[config.mk]
export PLATFORM = asap7
export DESIGN_NAME = mem_resp_demux_flat
export DESIGN_NICKNAME = d
export VERILOG_FILES = /design/src/rtl/mem_resp_demux_pkg.sv /design/src/rtl/mem_resp_demux_if.sv /design/src/rtl/mem_resp_demux_rr_picker.sv /design/src/rtl/mem_resp_demux.sv /design/src/flat_wrapper.sv
export SDC_FILE = /design/constraint.sdc
export NUM_CORES = 1
export LEC_CHECK = 0
export CAP_MARGIN = 15
export CORE_AREA = 1 1 46.2 46.4
export CORNER = TC
export DETAILED_ROUTE_END_ITERATION = 12
export DIE_AREA = 0 0 47.2 47.4
export DONT_BUFFER_PORTS = 1
export GPL_TIMING_DRIVEN = 0
export HOLD_SLACK_MARGIN = 12.0
export PLACE_DENSITY = 0.37
export SYNTH_ARGS = -nofsm -noshare
export SYNTH_HDL_FRONTEND = slang
export SYNTH_SLANG_ARGS = --single-unit
[constraint.sdc]
# times in ps, capacitances in fF
create_clock -name clk -period 300 [get_ports clk]
set_input_delay 45 -clock clk [delete_from_list [all_inputs] [get_ports clk]]
set_output_delay 45 -clock clk [all_outputs]
set_load 2 [all_outputs]
[src/rtl/mem_resp_demux_pkg.sv]
// mem_demux_pkg: shared types for the memory response demultiplexer.
//   NUM_CLI    number of client ports served by the demux
//   cli_idx_t  client index (2 bits)
//   state_t    transaction FSM states IDLE / BUSY / RESP
//   op_t       latched operation READ / WRITE
//   cli_next() round-robin successor of a client index (wraps 3 -> 0)
package mem_demux_pkg;

  localparam int NUM_CLI = 4;

  typedef logic [1:0] cli_idx_t;

  typedef enum logic [1:0] {
    IDLE = 2'd0,
    BUSY = 2'd1,
    RESP = 2'd2
  } state_t;

  typedef enum logic {
    READ  = 1'b0,
    WRITE = 1'b1
  } op_t;

  // Successor index; the 2-bit width gives the modulo-4 wrap for free.
  function automatic cli_idx_t cli_next(input cli_idx_t idx);
    return idx + 2'd1;
  endfunction

endpackage

[src/rtl/mem_resp_demux_if.sv]
// mem_resp_demux_if: bundles the four client request/response lanes and the
// single memory-side request/response port.
//   cli_read/cli_write/cli_addr/cli_wdata : client requests (held until cli_resp)
//   cli_resp/cli_rdata                    : one-hot completion and read data
//   mem_read/mem_write/mem_addr/mem_wdata : request to memory
//   mem_resp/mem_rdata                    : memory completion and read data
// Modports: master = clients + memory environment, slave = the demux.
interface mem_resp_demux_if
  import mem_demux_pkg::*;
#(
  parameter int DATA_W = 128,
  parameter int ADDR_W = 16
);

  logic [NUM_CLI-1:0]             cli_read;
  logic [NUM_CLI-1:0]             cli_write;
  logic [NUM_CLI-1:0][ADDR_W-1:0] cli_addr;
  logic [NUM_CLI-1:0][DATA_W-1:0] cli_wdata;
  logic [NUM_CLI-1:0]             cli_resp;
  logic [NUM_CLI-1:0][DATA_W-1:0] cli_rdata;
  logic                           mem_read;
  logic                           mem_write;
  logic [ADDR_W-1:0]              mem_addr;
  logic [DATA_W-1:0]              mem_wdata;
  logic                           mem_resp;
  logic [DATA_W-1:0]              mem_rdata;

  modport master (
    output cli_read, cli_write, cli_addr, cli_wdata, mem_resp, mem_rdata,
    input  cli_resp, cli_rdata, mem_read, mem_write, mem_addr, mem_wdata
  );

  modport slave (
    input  cli_read, cli_write, cli_addr, cli_wdata, mem_resp, mem_rdata,
    output cli_resp, cli_rdata, mem_read, mem_write, mem_addr, mem_wdata
  );

endinterface

[src/rtl/mem_resp_demux_rr_picker.sv]
// rr_picker: combinational round-robin selector.
//   req_i   : per-client request bits
//   ptr_i   : client with highest priority this round
//   valid_o : at least one request present
//   idx_o   : first requesting client found from ptr_i upward, wrapping 3 -> 0
module rr_picker
  import mem_demux_pkg::*;
(
  input  logic [NUM_CLI-1:0] req_i,
  input  cli_idx_t           ptr_i,
  output logic               valid_o,
  output cli_idx_t           idx_o
);

  cli_idx_t cand_s;

  // Scan offsets from farthest to nearest so the nearest requester wins last.
  always_comb begin
    valid_o = 1'b0;
    idx_o   = ptr_i;
    cand_s  = ptr_i;
    for (int k = NUM_CLI - 1; k >= 0; k--) begin
      cand_s  = ptr_i + cli_idx_t'(k);
      valid_o = valid_o | req_i[cand_s];
      idx_o   = req_i[cand_s] ? cand_s : idx_o;
    end
  end

endmodule

[src/rtl/mem_resp_demux.sv]
// mem_resp_demux: arbitrates four clients onto one memory port and routes the
// memory completion back to the client that issued the request.
//   clk     : sole clock, rising edge
//   reset_n : asynchronous active-low reset
//   bus     : mem_resp_demux_if.slave (client lanes + memory port)
// One transaction at a time: IDLE grants, BUSY waits for mem_resp, RESP pulses
// cli_resp to the owner for one cycle and advances the round-robin pointer.
module mem_resp_demux
  import mem_demux_pkg::*;
#(
  parameter int DATA_W = 128,
  parameter int ADDR_W = 16
) (
  input  logic                clk,
  input  logic                reset_n,
  mem_resp_demux_if.slave     bus
);

  state_t              state_q, state_d;
  cli_idx_t            owner_q, owner_d;
  cli_idx_t            rr_ptr_q, rr_ptr_d;
  op_t                 op_q, op_d;
  logic [ADDR_W-1:0]   addr_q, addr_d;
  logic [DATA_W-1:0]   wdata_q, wdata_d;
  logic [DATA_W-1:0]   rdata_q, rdata_d;

  logic [NUM_CLI-1:0]  req_s;
  logic                pick_valid_s;
  cli_idx_t            pick_idx_s;

  assign req_s = bus.cli_read | bus.cli_write;

  rr_picker u_rr_picker (
    .req_i   (req_s),
    .ptr_i   (rr_ptr_q),
    .valid_o (pick_valid_s),
    .idx_o   (pick_idx_s)
  );

  // Next-state and latch logic of the transaction FSM.
  always_comb begin
    state_d  = state_q;
    owner_d  = owner_q;
    rr_ptr_d = rr_ptr_q;
    op_d     = op_q;
    addr_d   = addr_q;
    wdata_d  = wdata_q;
    rdata_d  = rdata_q;
    case (state_q)
      IDLE: begin
        if (pick_valid_s) begin
          state_d = BUSY;
          owner_d = pick_idx_s;
          // Read wins when a client raises both read and write.
          op_d    = bus.cli_read[pick_idx_s] ? READ : WRITE;
          addr_d  = bus.cli_addr[pick_idx_s];
          wdata_d = bus.cli_wdata[pick_idx_s];
          // Cleared so a write never returns stale read data.
          rdata_d = '0;
        end else begin
          state_d = IDLE;
        end
      end
      BUSY: begin
        if (bus.mem_resp) begin
          state_d = RESP;
          rdata_d = (op_q == READ) ? bus.mem_rdata : '0;
        end else begin
          state_d = BUSY;
        end
      end
      RESP: begin
        state_d  = IDLE;
        rr_ptr_d = cli_next(owner_q);
      end
      default: begin
        state_d = IDLE;
      end
    endcase
  end

  // State and latched-request registers.
  always_ff @(posedge clk or negedge reset_n) begin
    if (!reset_n) begin
      state_q  <= IDLE;
      owner_q  <= 2'd0;
      rr_ptr_q <= 2'd0;
      op_q     <= READ;
      addr_q   <= '0;
      wdata_q  <= '0;
      rdata_q  <= '0;
    end else begin
      state_q  <= state_d;
      owner_q  <= owner_d;
      rr_ptr_q <= rr_ptr_d;
      op_q     <= op_d;
      addr_q   <= addr_d;
      wdata_q  <= wdata_d;
      rdata_q  <= rdata_d;
    end
  end

  // Outputs decoded purely from registers: no input reaches an output combinationally.
  always_comb begin
    bus.cli_resp            = '0;
    bus.cli_rdata           = '0;
    bus.cli_resp[owner_q]   = (state_q == RESP);
    bus.cli_rdata[owner_q]  = (state_q == RESP) ? rdata_q : '0;
    bus.mem_read            = (state_q == BUSY) && (op_q == READ);
    bus.mem_write           = (state_q == BUSY) && (op_q == WRITE);
    bus.mem_addr            = addr_q;
    bus.mem_wdata           = wdata_q;
  end

endmodule

[src/flat_wrapper.sv]
// flat-port wrapper written by rule: the top's interface ports become plain ports
module mem_resp_demux_flat import mem_demux_pkg::*;
#(
  parameter int DATA_W = 128,
  parameter int ADDR_W = 16
)
  (clk, reset_n, bus_cli_read, bus_cli_write, bus_cli_addr, bus_cli_wdata, bus_mem_resp, bus_mem_rdata, bus_cli_resp, bus_cli_rdata, bus_mem_read, bus_mem_write, bus_mem_addr, bus_mem_wdata);
  mem_resp_demux_if #(.DATA_W(DATA_W), .ADDR_W(ADDR_W)) bus_i ();
  input  logic clk;
  input  logic reset_n;
  input wire logic [$bits(bus_i.cli_read)-1:0] bus_cli_read;
  input wire logic [$bits(bus_i.cli_write)-1:0] bus_cli_write;
  input wire logic [$bits(bus_i.cli_addr)-1:0] bus_cli_addr;
  input wire logic [$bits(bus_i.cli_wdata)-1:0] bus_cli_wdata;
  input wire logic [$bits(bus_i.mem_resp)-1:0] bus_mem_resp;
  input wire logic [$bits(bus_i.mem_rdata)-1:0] bus_mem_rdata;
  output wire logic [$bits(bus_i.cli_resp)-1:0] bus_cli_resp;
  output wire logic [$bits(bus_i.cli_rdata)-1:0] bus_cli_rdata;
  output wire logic [$bits(bus_i.mem_read)-1:0] bus_mem_read;
  output wire logic [$bits(bus_i.mem_write)-1:0] bus_mem_write;
  output wire logic [$bits(bus_i.mem_addr)-1:0] bus_mem_addr;
  output wire logic [$bits(bus_i.mem_wdata)-1:0] bus_mem_wdata;
  assign bus_i.cli_read = bus_cli_read;
  assign bus_i.cli_write = bus_cli_write;
  assign bus_i.cli_addr = bus_cli_addr;
  assign bus_i.cli_wdata = bus_cli_wdata;
  assign bus_i.mem_resp = bus_mem_resp;
  assign bus_i.mem_rdata = bus_mem_rdata;
  assign bus_cli_resp = bus_i.cli_resp;
  assign bus_cli_rdata = bus_i.cli_rdata;
  assign bus_mem_read = bus_i.mem_read;
  assign bus_mem_write = bus_i.mem_write;
  assign bus_mem_addr = bus_i.mem_addr;
  assign bus_mem_wdata = bus_i.mem_wdata;
  mem_resp_demux #(.DATA_W(DATA_W), .ADDR_W(ADDR_W)) u_core (.clk(clk), .reset_n(reset_n), .bus(bus_i));
endmodule
Word-level counts from Yosys, hierarchy flattened. Index checks and enable logic that the tools add are counted.

Register bits after elaboration: 279. Bits in latches: 0. RAM bits: 0. Memory bits (read-only): 0. Output and inout bits: 662. Word-level logic and storage cells: 67. Memories: 0.

Add/subtract/negate cells: 4. $mul: 0. Div/mod/pow operators: 0. $lt $le $gt $ge: 7. Equal/unequal tests: 4. Shift operators: 0. Muxes and demuxes: 31. Bitwise gates (word level): 7. Reduce and logical (&&, ||, !) cells: 7.

Operator list (count): $mux W128 (6); $and A512 B512 Y512 (1); $bmux W128 S2 (1); $demux W128 S2 (1); $pmux W128 S2 (1); $bmux W16 S2 (1); $lt A2 B3 Y1 const B (6); $mux W16 (1); $bmux W1 S2 (5); $mux W2 (5); $mux W1 (8); $add A2 B1 Y2 const B (2); $add A2 B2 Y2 const B (2); $and A4 B4 Y4 (1); $or A4 B4 Y4 (1); $pmux W2 S2 (1); $logic_and A1 B1 Y1 (3); $or A1 B1 Y1 (3); $reduce_and A3 Y1 (1); $demux W1 S2 (1); $eq A2 B1 Y1 const B (1); $eq A2 B2 Y1 const B (1); $ge A2 B1 Y1 const B (1); $logic_not A2 Y1 (1); 5 further kinds (5).

Logic depth before layout (Yosys ltp).
Word-level depth: 10. Depth in mapped cells: 8. Depth with buffers taken out: 6.

Modules after synthesis. From an unflattened synthesis, not the netlist that was laid out.

Cell total of the unflattened synthesis: 2327. Area total of the unflattened synthesis: 288.363 sq um.

By module, submodules not included: mem_resp_demux (times used 1, cells each 2311, area each 286.847 sq um); rr_picker (times used 1, cells each 16, area each 1.516 sq um).

Least setup slack after synthesis. OpenSTA, ideal clock, no wires.

Kind: reg-to-reg. From: reg u_core.rr_ptr_q[1]. To: reg u_core.wdata_q[120] (netlist: u_core.bus.mem_wdata[120]). Setup time: 27.9 ps. Data arrival time: 293.6 ps. Slack: -21.5 ps. Cell stages (with the launch flop): 9. Path buffers: 2. Clock period less this slack: 321.5 ps. Cells stage by stage: DFFASRHQNx1 -> INVx1 -> OA211x2 -> OR4x1 -> AND3x1 -> BUFx2 -> BUFx2 -> OA211x2 -> AOI211x1.

Cells in the longest elaborated chain, start to end: 9. Elaborated cells on any way between the ends: 21. Classes of those cells: 3 x add/sub; 14 x mux; 3 x bitwise; 1 x reduce/logical.

Ends and longest elaborated chain: start, declared (RTL line mem_resp_demux.sv:21) `cli_idx_t rr_ptr_q, rr_ptr_d;`; start signal, assigned (RTL line mem_resp_demux.sv:95) `rr_ptr_q <= rr_ptr_d;`; $add A2 B2 Y2 (RTL line mem_resp_demux_rr_picker.sv:23) `cand_s = ptr_i + cli_idx_t'(k);`; $bmux W1 S2 (RTL line mem_resp_demux_rr_picker.sv:24, mem_resp_demux_rr_picker.sv:25); $mux W1 (implied by the code) (RTL line mem_resp_demux_rr_picker.sv:24, mem_resp_demux_rr_picker.sv:25); $mux W2 (4 in a row) (RTL line mem_resp_demux_rr_picker.sv:25) `idx_o = req_i[cand_s] ? cand_s : idx_o;`; $bmux W128 S2 (RTL line mem_resp_demux.sv:57) `wdata_d = bus.cli_wdata[pick_idx_s];`; $mux W128 (implied by the code) (RTL line mem_resp_demux.sv:57); end signal, assigned (RTL line mem_resp_demux.sv:98) `wdata_q <= wdata_d;`; end, declared (RTL line mem_resp_demux.sv:24) `logic [DATA_W-1:0] wdata_q, wdata_d;`.

Parallel ways exist; a longest one is shown, timed or not. The select of a mux whose other input is x is not followed. A chain may end at the register's enable or synchronous reset.

Worst setup path after layout.
From: reg u_core.state_q[1]. To: out bus_cli_rdata[180].

Cells in the longest elaborated chain, start to end: 3.

Ends and longest elaborated chain: start, declared (RTL line mem_resp_demux.sv:19) `state_t state_q, state_d;`; start signal, assigned (RTL line mem_resp_demux.sv:93) `state_q <= state_d;`; $eq A2 B2 Y1 (RTL line mem_resp_demux.sv:108) `bus.cli_rdata[owner_q] = (state_q == RESP) ? rdata_q : '0;`; $mux W128 (RTL line mem_resp_demux.sv:108); $and A512 B512 Y512 (no source line); end, declared (RTL line flat_wrapper.sv:18) `output wire logic [$bits(bus_i.cli_rdata)-1:0] bus_cli_rdata;`.

Every way passes these cells.

==> results.json <==
{
  "status": "finished with violations",
  "violations": "setup timing",
  "start_util_pct": 14.9,
  "seq_area_frac_synth_pct": 34.9,
  "critPathBufInv": 3,
  "core-area_um2": 2040,
  "final_max_slew_viol_count": 0,
  "num_antenna_cells": 0,
  "hold_start": "bus_cli_wdata[271]",
  "drc_errors": 0,
  "cts_buffers": 21,
  "viasPerCell": 6.85,
  "skew_ps": 8.29,
  "worstSetupStartpointType": "flop",
  "multi_input_area_um2": 168,
  "max_cap_violations": 0,
  "synth_warnings": 1,
  "synth_xor_area_share_pct": 0.0530,
  "drt_iter0_markers": 510,
  "fmax_mhz": 2530,
  "place.gp.congestion": 0.636,
  "final_layout_size_suffix_gt1_share_pct": 51.9,
  "reg2reg_to": "u_core.bus.mem_wdata[73]",
  "htreeDepth": 1,
  "utilization_pct": 23.7,
  "num-fill-cells": 8867,
  "fin_crit_sh_pct": 132,
  "synth_compound_area_share_pct": 23.7,
  "worstPathCellList": "INVx2 -> NAND2x2 -> OR3x1 -> BUFx6f -> BUFx4f -> NOR2x1",
  "final.setup.worst_slack_ps": -95.1,
  "grt_start_max_net_pins": 99,
  "root_buffer": "BUFx16f",
  "die_h_um": 47.4,
  "grt_pass1_vias": 27200,
  "die_w_um": 47.2,
  "power_leakage_nw": 383,
  "cts.sinks": 279,
  "hold_class": "in2reg",
  "wl_m4_um": 1980,
  "yosys.area.top_type": "DFFASRHQNx1",
  "path_clk_slew_ps": 19,
  "min_to": "u_core.bus.mem_wdata[15]",
  "rr_startpoint": "u_core.rr_ptr_q[0]",
  "cp_max_fo": 10,
  "route.vias.total": 33500,
  "tightest_slew_ps": 280,
  "clock_path_buffers": 3,
  "hpwl_um": 15000,
  "routedWlPerCell_um": 3.81,
  "final_cell_mix": "BUFx2 (1597), INVx1 (569), NOR2x1 (313)",
  "wl_m2_um": 6010,
  "die-area_um2": 2240,
  "r2r_cells": 9,
  "synth_cells": 2600,
  "cpPeakStageDelay_ps": 67,
  "cp_data_arrival_time_ps": 350,
  "cts_tree": "done",
  "p_per_area_nw_per_um2": 18000,
  "track_usage_pct": 9.14,
  "totalWireLength_um": 18600,
  "startpoint": "u_core.state_q[1]",
  "synthAdderAreaFrac_pct": 0,
  "layout.area.seq_um2": 106,
  "numPlacedInstances": 3298,
  "critPathSlowestCell": "DFFASRHQNx1",
  "synth.avg_cell_area_um2": 0.116,
  "grt_pass1_wl_um": 23000,
  "crit_path_end_kind": "output pin",
  "numPortBuffers": 0,
  "period_minus_slack_ps": 395,
  "relSlewSlack_pct": 12.5,
  "synth_top_area_share_pct": 34.9,
  "rsz0062_at_grt": "true",
  "area_growth_syn_to_layout_pct": 59.3,
  "drt_first_pass_iters": 4,
  "row_count": 167,
  "r2r_slack_ps": -71,
  "synth_comb_area_leader": "simple AND/OR/NAND/NOR gates",
  "maxUsedRoutingLayer": "M7",
  "final_nets": 5180,
  "final_common_cell": "BUFx2",
  "netlist_area_um2": 303,
  "setup_viol": 785,
  "ios": 1377,
  "final_cell_count_no_fill": 4896,
  "grt_remaining_overflow": 0,
  "critPathTopFamily": "simple AND/OR/NAND/NOR gates",
  "routed-wl-m3_um": 9060,
  "criticalPathCategory": "reg2out",
  "hold_depth": 4,
  "synth_area_leaders": "DFFASRHQNx1 (35%), NOR2x1 (15%), OA211x2 (11%)",
  "yosys_register_bits": 279,
  "synthSimpleGateAreaFrac_pct": 27.8,
  "ant_nets": 0,
  "synth.distinct_cells": 23,
  "crit_required_ps": 255,
  "ir_drop_mv": 5.65,
  "hold_violations": 0,
  "insertion_delay_ps": 87
}
-- synth_stat cells, drive strengths merged --
cell / number
AOI21: 3
XOR2: 1
AOI211: 143
NOR2: 520
OR2: 4
AND2: 5
BUF: 210
OA211: 289
NAND2: 290
OR4: 3
AO21: 132
AO221: 3
OA21: 3
DFFASRHQN: 279
TIEHI: 1
OR3: 5
AND3: 134
NAND3: 1
INV: 572
OAI21: 2
-- routing by layer --
metal / up-vias / global-route usage [%]
M5: 18 / 4.44
M4: 930 / 4.19
M1: 11600 / -
M6: 12 / 0.0111
M3: 2949 / 19.1
M7: - / 0.250
M2: 18000 / 16.8
-- cell type report --
class / instances / share of cell area, %
clock buffer: 30 / 2.14
sequential: 279 / 21.9
multi-input combinational: 1538 / 34.9
tap: 418 / 2.53
buffer: 210 / 5.38
inverter: 572 / 5.22
timing repair buffer: 1564 / 25.1
clock inverter: 6 / 0.227
tie: 279 / 2.53
-- worst max-delay path by stage --
| stage | to | slack [ps] | cells past startpoint |
|---|---|---|---|
| after global routing | bus_cli_rdata[438] | -115 | 7 |
| final | bus_cli_rdata[180] | -95 | 6 |
| after global placement | u_core.bus.mem_wdata[79] | -113 | 8 |
| after detailed placement | u_core.bus.mem_wdata[79] | -113 | 8 |
| after floorplan | u_core.bus.mem_wdata[119] | -12 | 8 |
| after CTS | bus_cli_rdata[415] | -109 | 7 |
-- registers in the layout (all words and copies together) (netlist names) --
register / cells
u_core.rdata_q: 128
u_core.owner_q: 2
u_core.op_q: 1
u_core.rr_ptr_q: 2
u_core.state_q: 2
u_core.bus.mem_addr: 16
u_core.bus.mem_wdata: 128
-- tightest hold or removal path: cells and delay by family --
family	cells	cell delay [ps]
compound gates	2	35
buf+inv	2	21
-- through the flow --
step | worst slack, ps | TNS, ps | power, mW | cell area (µm²) | hold WS [ps]
after CTS | -109 | -65699 | 8.30 | 413 | -48.1
after floorplan | -12.0 | -554 | 5.36 | 316 | 23.8
after global routing | -115 | -66465 | 9.04 | 482 | -5.56
after detailed placement | -113 | -45871 | 6.56 | 329 | 29.4
final | -95.1 | -53756 | 8.69 | 482 | 1.72
after global placement | -113 | -46147 | 6.54 | 328 | 42.7
-- what timing repair did --
item,4_1_cts,5_1_grt
hold buffers,677,817
pin swaps,4,11
cloned,17,7
setup endpoints to repair,784,792
hold endpoints to repair,496,208
setup buffers,24,20
-- where the power goes --
part           switching (mW)  leakage, nW  total, mW  internal (mW)
clock                   0.481         17.4       1.26          0.778
sequential              0.845         46.8       2.59           1.75
combinational            2.90          319       4.84           1.94
-- cell families after synthesis --
group           Yosys count
compound gates          575
xor+xnor                  1
buf+inv                 782
flops                   279
other cells               1
simple gates            962
(Power assumes the default switching activity.)
